<file path="src/rtl/trap_ctrl.sv">
// Machine-mode trap controller: takes exceptions and interrupts from EX.
// It writes the trap CSRs, then redirects the PC to mtvec. MRET restores MIE and jumps to mepc.
module trap_ctrl (
    input  logic        clk,
    input  logic        rst_n,
    input  logic        inst_valid_i,
    input  logic [31:0] inst_addr_i,
    input  logic        ecall_i,
    input  logic        ebreak_i,
    input  logic        illegal_i,
    input  logic        mret_i,
    input  logic        ext_irq_i,
    input  logic        timer_irq_i,
    input  logic [31:0] r_mstatus_i,
    input  logic [31:0] r_mepc_i,
    input  logic [31:0] r_mtvec_i,
    input  logic [31:0] r_mie_i,
    output logic        w_enable_o,
    output logic        w_ctrl_enable_o,
    output logic [31:0] w_mstatus_o,
    output logic [31:0] w_mepc_o,
    output logic [31:0] w_mie_o,
    output logic [31:0] w_mcause_o,
    output logic        hold_o,
    output logic        flush_o,
    output logic        jump_o,
    output logic [31:0] jump_addr_o
);

    localparam logic [31:0] CauseEcall   = 32'h0000_000B;
    localparam logic [31:0] CauseEbreak  = 32'h0000_0003;
    localparam logic [31:0] CauseIllegal = 32'h0000_0002;
    localparam logic [31:0] CauseExtIrq  = 32'h8000_000B;
    localparam logic [31:0] CauseTmrIrq  = 32'h8000_0007;

    typedef enum logic [2:0] {
        StIdle    = 3'd0,
        StTrapWr  = 3'd1,
        StTrapJmp = 3'd2,
        StMretWr  = 3'd3,
        StMretJmp = 3'd4
    } state_e;

    state_e      state_q, state_d;
    logic [31:0] cause_q, cause_d;
    logic [31:0] epc_q, epc_d;

    logic ext_ok, tmr_ok, trap_take, accept;

    assign ext_ok = ext_irq_i & r_mstatus_i[3] & r_mie_i[11];
    assign tmr_ok = timer_irq_i & r_mstatus_i[3] & r_mie_i[7];

    always_ff @(posedge clk) begin
        if (!rst_n) begin
            state_q <= StIdle;
            cause_q <= 32'h0;
            epc_q   <= 32'h0;
        end else begin
            state_q <= state_d;
            cause_q <= cause_d;
            epc_q   <= epc_d;
        end
    end

    always_comb begin
        state_d         = state_q;
        cause_d         = cause_q;
        epc_d           = epc_q;
        trap_take       = 1'b0;
        accept          = 1'b0;
        w_enable_o      = 1'b0;
        w_ctrl_enable_o = 1'b0;
        w_mstatus_o     = 32'h0;
        w_mepc_o        = 32'h0;
        w_mie_o         = 32'h0;
        w_mcause_o      = 32'h0;
        hold_o          = 1'b0;
        flush_o         = 1'b0;
        jump_o          = 1'b0;
        jump_addr_o     = 32'h0;

        unique case (state_q)
            StIdle: begin
                // Gated by rst_n so hold stays low while reset is asserted.
                if (rst_n && inst_valid_i) begin
                    accept = 1'b1;
                    if (illegal_i) begin
                        cause_d   = CauseIllegal;
                        trap_take = 1'b1;
                    end else if (ecall_i) begin
                        cause_d   = CauseEcall;
                        trap_take = 1'b1;
                    end else if (ebreak_i) begin
                        cause_d   = CauseEbreak;
                        trap_take = 1'b1;
                    end else if (mret_i) begin
                        state_d = StMretWr;
                    end else if (ext_ok) begin
                        cause_d   = CauseExtIrq;
                        trap_take = 1'b1;
                    end else if (tmr_ok) begin
                        cause_d   = CauseTmrIrq;
                        trap_take = 1'b1;
                    end else begin
                        accept = 1'b0;
                    end
                end
                if (trap_take) begin
                    state_d = StTrapWr;
                    epc_d   = inst_addr_i;
                end
                hold_o  = accept;
                flush_o = accept;
            end
            StTrapWr: begin
                w_enable_o      = 1'b1;
                w_ctrl_enable_o = 1'b1;
                w_mepc_o        = epc_q;
                w_mcause_o      = cause_q;
                w_mie_o         = r_mie_i;
                w_mstatus_o     = r_mstatus_i;
                w_mstatus_o[7]  = r_mstatus_i[3];
                w_mstatus_o[3]  = 1'b0;
                w_mstatus_o[12:11] = 2'b11;
                hold_o          = 1'b1;
                state_d         = StTrapJmp;
            end
            StTrapJmp: begin
                jump_o      = 1'b1;
                flush_o     = 1'b1;
                hold_o      = 1'b1;
                jump_addr_o = {r_mtvec_i[31:2], 2'b00};
                state_d     = StIdle;
            end
            StMretWr: begin
                w_enable_o      = 1'b1;
                w_ctrl_enable_o = 1'b1;
                w_mepc_o        = r_mepc_i;
                w_mcause_o      = cause_q;
                w_mie_o         = r_mie_i;
                w_mstatus_o     = r_mstatus_i;
                w_mstatus_o[3]  = r_mstatus_i[7];
                w_mstatus_o[7]  = 1'b1;
                hold_o          = 1'b1;
                state_d         = StMretJmp;
            end
            StMretJmp: begin
                jump_o      = 1'b1;
                flush_o     = 1'b1;
                hold_o      = 1'b1;
                jump_addr_o = r_mepc_i;
                state_d     = StIdle;
            end
            default: state_d = StIdle;
        endcase
    end

endmodule
</file>
<file path="config.mk">
export PLATFORM = ihp-sg13g2
export DESIGN_NAME = trap_ctrl
export DESIGN_NICKNAME = d
export VERILOG_FILES = /design/src/rtl/trap_ctrl.sv
export SDC_FILE = /design/constraint.sdc
export NUM_CORES = 1
export LEC_CHECK = 0
export ABC_AREA = 1
export BUFFER_PORTS_ARGS = -buffer_cell sg13g2_buf_1
export CAP_MARGIN = 40
export CELL_PAD_IN_SITES_DETAIL_PLACEMENT = 1
export CELL_PAD_IN_SITES_GLOBAL_PLACEMENT = 2
export CORE_MARGIN = 24
export CORE_UTILIZATION = 23
export CTS_BUF_LIST = sg13g2_buf_2 sg13g2_buf_4 sg13g2_buf_8
export DETAILED_ROUTE_END_ITERATION = 12
export PLACE_DENSITY = 0.92
export SLEW_MARGIN = 20
export SYNTH_ARGS = -nofsm -noshare
export SYNTH_HDL_FRONTEND = slang
export SYNTH_SLANG_ARGS = --single-unit
</file>
<file path="constraint.sdc">
create_clock -name clk -period 2.45 [get_ports clk]
set_input_delay 0.49 -clock clk [delete_from_list [all_inputs] [get_ports clk]]
set_output_delay 0.49 -clock clk [all_outputs]
set_load 0.005 [all_outputs]
</file>
After elaboration in Yosys (flattened, before gate mapping)
Cells that the tools add are included.
{"block": "classes", "reduce_logical": 9, "bitwise_logic": 4, "mux": 35, "n_eq_ne": 10}
{"cell": "two-way mux 32 bit", "n": 8}
{"cell": "case mux 32 bit (2 select lines)", "n": 3}
{"cell": "two-way mux 3 bit", "n": 6}
{"cell": "two-way mux 1 bit", "n": 15}
{"cell": "inequality test 3 x 2 -> 1 bit (second input constant)", "n": 5}
{"cell": "case mux 3 bit (3 select lines)", "n": 1}
{"cell": "equality test 3 x 2 -> 1 bit (second input constant)", "n": 2}
{"cell": "AND reduction 5 bit", "n": 1}
{"cell": "nonzero test 5 bit", "n": 1}
{"cell": "bitwise AND 1 bit", "n": 4}
{"cell": "inequality test 4 bit (second input constant)", "n": 1}
{"cell": "case mux 1 bit (2 select lines)", "n": 2}
{"cell": "AND reduction 4 bit", "n": 1}
{"cell": "OR reduction 2 bit", "n": 2}
{"cell": "OR reduction 4 bit", "n": 1}
{"cell": "equality test 3 x 1 -> 1 bit (second input constant)", "n": 1}
{"cell": "equality test 3 bit (second input constant)", "n": 1}
{"cell": "logical NOT 3 bit", "n": 1}
{"cell": "AND reduction 2 bit", "n": 1}
{"cell": "logical AND 1 bit", "n": 1}
{"block": "totals", "inputBits": 169, "regBits": 67, "word_cells": 61}

Depth between registers and ports, before layout
Gate-level depths: netlist of run 1.
{"block": "depth", "ltp_word": 12, "depth_mapped": 10, "ltp_nobuf": 9}

Worst setup path before layout of run 1
Ideal clock, no wire load.
{"block": "synth_timing", "kind": "input to output", "start": "input port ebreak_i", "end": "output port hold_o", "path_slack_ns": 1.047, "t_arrival_ns": 0.913, "n_path_buf": 0, "cell_stages": 4, "cell_sequence": "nor3_2 -> nand4_1 -> nand3_1 -> nand3_1"}
{"block": "synth_via", "elab_chain_cells": 5}
{"item": "start, declared", "line_no": "9", "text": "input logic ebreak_i,"}
{"item": "two-way mux 1 bit", "line_no": "93", "text": "end else if (ebreak_i) begin"}
{"item": "two-way mux 1 bit", "line_no": "90", "text": "end else if (ecall_i) begin"}
{"item": "two-way mux 1 bit", "line_no": "87", "text": "if (illegal_i) begin"}
{"item": "two-way mux 1 bit", "line_no": "85", "text": "if (rst_n && inst_valid_i) begin"}
{"item": "case mux 1 bit (2 select lines)", "line_no": "82", "text": "unique case (state_q)"}
{"item": "end, declared", "line_no": "24", "text": "output logic hold_o,"}
No other way between the ends.

Worst setup path in the final report of run 1
{"block": "layout_timing", "start": "register state_q[0]", "end": "output port w_mepc_o[19]"}
{"block": "layout_via", "elab_chain_cells": 2, "elab_cells_between_ends": 3, "cone_classes": "2 x eq/ne; 1 x mux"}
{"item": "start, declared", "line_no": "44", "text": "state_e state_q, state_d;"}
{"item": "start signal, assigned", "line_no": "55", "text": "state_q <= StIdle;"}
{"item": "start signal, assigned", "line_no": "59", "text": "state_q <= state_d;"}
{"item": "equality test 3 x 2 -> 1 bit / equality test 3 x 1 -> 1 bit (equally long branches)", "line_no": "82"}
{"item": "case mux 32 bit (2 select lines) *", "line_no": "82"}
{"item": "end, declared", "line_no": "21", "text": "output logic [31:0] w_mepc_o,"}
Mark *: on every way between the ends. The rest lies on a longest branch, timed or not.

==> results by group, run 1 <==
Run status
  • Status: finished clean

Clock tree
  • Longest Clk Path Bufs: 2
  • Hold buffers post-CTS: 0
  • Worst-path clk slew: about 30 ps
  • Htree depth: 3
  • Total setup buffers inserted after CTS: 0
  • CTS resizes: 0
  • Worst skew pair latency: 170 ps
  • CTS tree: done
  • Clock sink count: 40
  • CTS root buffer: buf_8
  • TritonCTS Buffers: 9

GRT
  • First-pass GRT wire length: roughly 35000 µm
  • GR Overflow Total: 0
  • GRT Util Overall: 7.31%
  • Largest net degree at the start of global routing: 9
  • Vias in the first global route: 4285
  • Initial antenna violation count: 0

Timing
  • Max-slew violation count: 0
  • Endpoints failing setup: 0
  • Worst-margin pin slew: roughly 350 ps
  • Worst rel slew slack: 85.9%
  • Hold Vio Cnt, Final: 0
  • Final setup TNS: 0 ps
  • Pins over their fanout limit: 0
  • Achievable Freq: 510 MHz
  • Clock skew: 2.08 ps
  • Final worst slack: 488 ps
  • Final period utilization: 80.1%
  • RSZ-0062 raised after global routing: no
  • Final min period: 1960 ps

Floorplanning
  • Die X: 211 µm
  • DIE HEIGHT: 211 µm
  • Core ar.: 25800 µm²
  • Site Rows: 42
  • Full die area: 44300 µm²
  • I/O pins: 334
  • Taps Inserted: 0
  • Initial Util: a little under a quarter

Cells and area
  • Diodes inserted: 0
  • Multi-input logic area: 3180 µm²
  • Fill count: approximately 2100
  • Nets: 1021
  • Share of layout cells above drive strength 1: between 10 and 15%
  • Area delta synth->final: 42.6%
  • Non-Filler Instances: 850
  • FF/Latch Area: roughly 2000 µm²

Worst setup path
  • Crit-path max FO: 8
  • Critical path class: register to primary output
  • CP arrival: 1470 ps
  • Crit path capture type: primary output
  • WP data required: 1960 ps
  • R2r endpoint: epc_q[0]$_SDFFE_PN0P_
  • Startpoint types: register
  • RR Startpoint: state_q[2]$_SDFFE_PN0P_
  • Internal reg-to-reg setup slack: 1120 ps
  • R2R cell count: 7

Yosys
  • Synth Instances: 482
  • Sequential cell area fraction in the yosys report: between 30% and 40%
  • Top cell type by total area after synthesis: dfrbpq_1
  • Yosys reg bits: 40
  • Synth top area share: 32.2%
  • Top post-synthesis cells by area: dfrbpq_1 32%, nand2_2 11%, nand2_1 9.9%, nor2b_1 9.9%, o21ai_1 9.3%
  • Syn avg cell area: between 10 and 15 µm²
  • Synthesized cell area: 6080 µm²
  • Synth unique cells: 22
  • Ys Warns: 1

Job
  • MaxCap Viol Count: 0

Pwr
  • Power per cell area: 208 nW/µm²
  • Comb pwr share: 23.1%
  • Seq pwr share: between 50% and 60%
  • Leak: about 1000 nW
  • Total net switching power: 0.000432 W
  • Total internal power: 0.00137 W
  • Clock Power Share: about a quarter
  • Peak VDD IR: 3470 µV
  • Switching share of power: 23.9%

Detailed routing
  • Via Count: 3874
  • Antenna viol nets, final: 0
  • DRT Wirelength: 24900 µm
  • Drt first-iter violations: about 110
  • Average wire per cell in the routed design: just under 30 µm
  • Post-DR vias/cell: 4.56
  • Drt drc: 0
  • Pre-Repair DR Iteration Count: 4

Place
  • Buffers on Ports: around 300
  • Placed insts: 841
  • Post-place setup slack: 601 ps
  • Final Wtd Congestion: approximately 0.6
  • Hpwl dp: ~22000 µm

Min path
  • Worst Hold Class: register to register
  • Worst Min Path Start: epc_q[15]$_SDFFE_PN0P_
  • Hold path depth: 2
  • Worst hold endpoint: epc_q[15]$_SDFFE_PN0P_
-- area by class of cell --
class / instances / area share, %
Inverter: 44 / 2.79
Clock buffer: 9 / 2.45
Sequential cell: 40 / 22.6
Multi-Input combinational cell: 337 / 36.7
Timing Repair Buffer: 353 / 29.8
Tie cell: 67 / 5.61
-- worst max path at each step --
stage | start | to | depth (start not counted)
floorplan | ebreak_i | hold_o | 4
global placement | state_q[0]$_SDFFE_PN0P_ | w_mepc_o[19] | 9
detailed placement | state_q[0]$_SDFFE_PN0P_ | w_mepc_o[19] | 9
CTS | state_q[0]$_SDFFE_PN0P_ | w_mepc_o[19] | 9
global route | state_q[0]$_SDFFE_PN0P_ | w_mepc_o[17] | 9
finish | state_q[0]$_SDFFE_PN0P_ | w_mepc_o[19] | 9
-- registers in the layout, indices dropped and copies added, names as in the netlist --
register  flops
state_q       3
epc_q        32
cause_q       5
-- worst max-delay path, stage by stage, from the launching register on --
cell,delay (ps)
dfrbpq_1,200
inv_1,60
nor2_2,120
inv_2,100
nor2_2,200
buf_2,200
buf_1,170
nand2_1,80
o21ai_1,50
buf_1,110
-- layer usage --
layer / vias up / routed length, µm / global-route usage [%]
Metal5: - / 0 / 0
Metal1: 2174 / - / -
Metal4: 0 / 9 / 0
Metal3: 8 / 10400 / 11.3
Metal2: 1692 / 14400 / 18.7
-- power by group through the flow --
stage                     registers (W)  clock network, W  logic, W
final                          0.000948          0.000441  0.000416
after global routing           0.000951          0.000484  0.000474
after CTS                      0.000948          0.000459  0.000424
after detailed placement       0.000956                 0  0.000422
after global placement         0.000955                 0  0.000416
after floorplan                0.000952                 0  0.000256
-- through the flow --
| step | total power (W) | area [µm²] | utilization [%] | hold WS, ps |
|---|---|---|---|---|
| detailed placement | 0.00138 | 8450 | 32.8 | 298 |
| CTS | 0.00183 | 8660 | 33.6 | 307 |
| floorplan | 0.00121 | 6550 | - | 278 |
| finish | 0.00181 | 8660 | 33.6 | 302 |
| global placement | 0.00137 | 8450 | 32.8 | 293 |
| global route | 0.00191 | 8660 | 33.6 | 314 |
-- synthesized netlist by cell type, drive strengths merged --
master and instances:
nor3 3, buf 59, o21ai 62, nor2 15, nand2 142, a21oi 39
nor2b 66, a21o 2, nand3 7, nand4 1, tielo 1, tiehi 1
dfrbpq 40, inv 44
-- placed cells by master, fill, tap and decap left out, drive strengths merged --
cell type / n
tielo: 27
a21oi: 39
tiehi: 40
nor2b: 66
a21o: 2
dfrbpq: 40
buf: 362
o21ai: 62
nand4: 1
nor2: 15
nor3: 3
nand2: 142
nand3: 7
inv: 44
-- kinds of logic (layout without fill, tap and decap cells) --
group / Yosys count / after routing / share of synthesized area (%)
buffers and inverters: 103 / 406 / 15.1
DFF: 40 / 40 / 32.2
AOI/OAI and AO/OA: 103 / 103 / 18.1
other: 2 / 67 / 0.239
and+or+nand+nor: 234 / 234 / 34.3
Note: power is estimated with default switching activity, not from simulation.
==> run 2, diff against run 1 <==
Settings changed: CORE_UTILIZATION 23 to 21, PLACE_DENSITY 0.92 to 0.85.
Clock period 2.45 ns to 1.9 ns, I/O delays scaled along.
==> results by group, run 2 (synthesis results as in run 1) <==
Timing
  • Max-slew violation count: 0
  • Achievable Freq: 578 MHz
  • Hold Vio Cnt, Final: 0
  • Final setup TNS: 0 ps
  • Pins over their fanout limit: 0
  • Final period utilization: approximately nine tenths
  • Worst rel slew slack: about nine tenths
  • Clock skew: 3.06 ps
  • RSZ-0062 raised after global routing: no
  • Final min period: 1730 ps
  • Hold slack: 300 ps
  • Worst-margin pin slew: 297 ps
  • Endpoints failing setup: 0

Floorplanning
  • Taps Inserted: 0
  • Die X: 218 µm
  • Full die area: 47600 µm²
  • I/O pins: 334
  • DIE HEIGHT: 218 µm
  • Site Rows: 44
  • Core ar.: 28300 µm²
  • Initial Util: 21.5%

Worst setup path
  • WP data required: approximately 1500 ps
  • Worst path top cell family by delay: buffers and inverters
  • CP Cell Sequence: inv_1 -> nor2_2 -> inv_2 -> buf_1 -> buf_1 -> buf_1 -> buf_1 -> nor2b_1 -> buf_1
  • RR Startpoint: state_q[2]$_SDFFE_PN0P_
  • Startpoint types: register
  • CP arrival: between 1000 and 1500 ps
  • Slowest stage delay, CP: roughly 200 ps
  • Critical path class: register to primary output
  • R2R cell count: 6
  • Crit path capture type: primary output
  • R2r endpoint: epc_q[28]$_SDFFE_PN0P_
  • WP buf/inv: 7
  • Internal reg-to-reg setup slack: 630 ps
  • Slowest cell on crit path: dfrbpq_1
  • Crit path top cell by count: buf_1
  • Crit-path max FO: 8

Cells and area
  • Top flop regs: epc_q: 32 flops, cause_q: 5 flops, state_q: 3 flops
  • Diodes inserted: 0
  • Nets: slightly above 1000
  • Share of layout cells above drive strength 1: 13.9%
  • Biggest register: epc_q
  • Max reg flops: 32
  • Most frequent cells in the layout: 344 x buf_1, 83 x nand2_1, 66 x nor2b_1
  • Commonest non-fill, non-tap cell in the layout: buf_1
  • Area delta synth->final: 44.7%
  • Final Util: 31.1%

Clock tree
  • CTS root buffer: buf_8
  • Worst skew pair latency: 170 ps
  • Htree depth: 3
  • Clock sink count: 40
  • CTS tree: done
  • TritonCTS Buffers: 9
  • Longest Clk Path Bufs: 2
  • Worst-path clk slew: about 30 ps

Min path
  • Worst hold endpoint: cause_q[1]$_SDFFE_PN0P_
  • Worst Min Path Start: cause_q[1]$_SDFFE_PN0P_
  • Hold path depth: 2
  • Worst Hold Class: register to register

Detailed routing
  • Via Count: a little over 4000
  • DRT Wirelength: 25700 µm
  • Post-DR vias/cell: 4.71
  • Antenna viol nets, final: 0
  • Average wire per cell in the routed design: 30.0 µm
  • Drt drc: 0
  • Drt first-iter violations: 160
  • Pre-Repair DR Iteration Count: 4

GRT
  • GR Overflow Total: 0
  • Largest net degree at the start of global routing: 9
  • Initial antenna violation count: 0
  • First-pass GRT wire length: 36200 µm
  • Vias in the first global route: 4437
  • GRT Util Overall: 7.03%

Run status
  • Status: finished clean

Pwr
  • Power per cell area: between 200 and 300 nW/µm²
  • Peak VDD IR: 5970 µV
  • Leak: around 1200 nW

Place
  • Buffers on Ports: 304
  • Hpwl dp: 23000 µm
  • Final Wtd Congestion: 0.605

Job
  • MaxCap Viol Count: 0
run 2: metrics by stage:
step           setup WS [ps]  power, W  cell area (µm²)  std cells
2_1_floorplan            717   0.00156             6550        547
3_3_place_gp             250   0.00179             8560        844
3_5_place_dp             208   0.00180             8560        844
4_1_cts                 68.6   0.00239             8770        853
5_1_grt                 9.13   0.00250             8790        856
6_report                 170   0.00236             8790        856
run 2: what timing repair did:
| action | CTS | global route |
|---|---|---|
| resized for setup | 0 | 1 |
| hold buffers | 0 | 0 |
| setup endpoints to repair | 0 | 22 |
| setup buffers | 0 | 3 |
run 2: per-layer routing:
metal   vias to the layer above  wire length [µm]  global-route usage (%)
Metal4                        0               129                       0
Metal5                        -                 0                       0
Metal1                     2192                 -                       -
Metal3                       18             10800                    10.9
Metal2                     1826             14700                    17.9
run 2: area by class of cell:
| class | count | area [µm²] |
|---|---|---|
| fillers | 2313 | 19500 |
| multi-input cells | 337 | 3180 |
| repair buffers | 359 | 2710 |
| flip-flops and latches | 40 | 1960 |
| tie cells | 67 | 486 |
| inverters | 44 | 241 |
| clock buffers | 9 | 212 |
run 2: worst max-delay path by stage:
stage / from / to / slack [ps] / cells past startpoint
6_report: state_q[0]$_SDFFE_PN0P_ / w_mie_o[26] / 170 / 9
3_3_place_gp: r_mstatus_i[3] / epc_q[28]$_SDFFE_PN0P_ / 250 / 8
5_1_grt: state_q[0]$_SDFFE_PN0P_ / w_mie_o[29] / 9 / 9
4_1_cts: state_q[1]$_SDFFE_PN0P_ / jump_addr_o[14] / 70 / 7
2_1_floorplan: ebreak_i / hold_o / 720 / 4
3_5_place_dp: r_mstatus_i[3] / epc_q[28]$_SDFFE_PN0P_ / 210 / 8
run 2: tightest hold or removal path, cell delays in order (launching register included):
cell,delay [ps]
dfrbpq_1,170
inv_1,40
a21oi_1,60
run 2: report_power, final:
part | internal, W | switching (W)
Clock | 0.000348 | 0.000228
Combinational | 0.000238 | 0.000327
Sequential | 0.00120 | 0.0000202
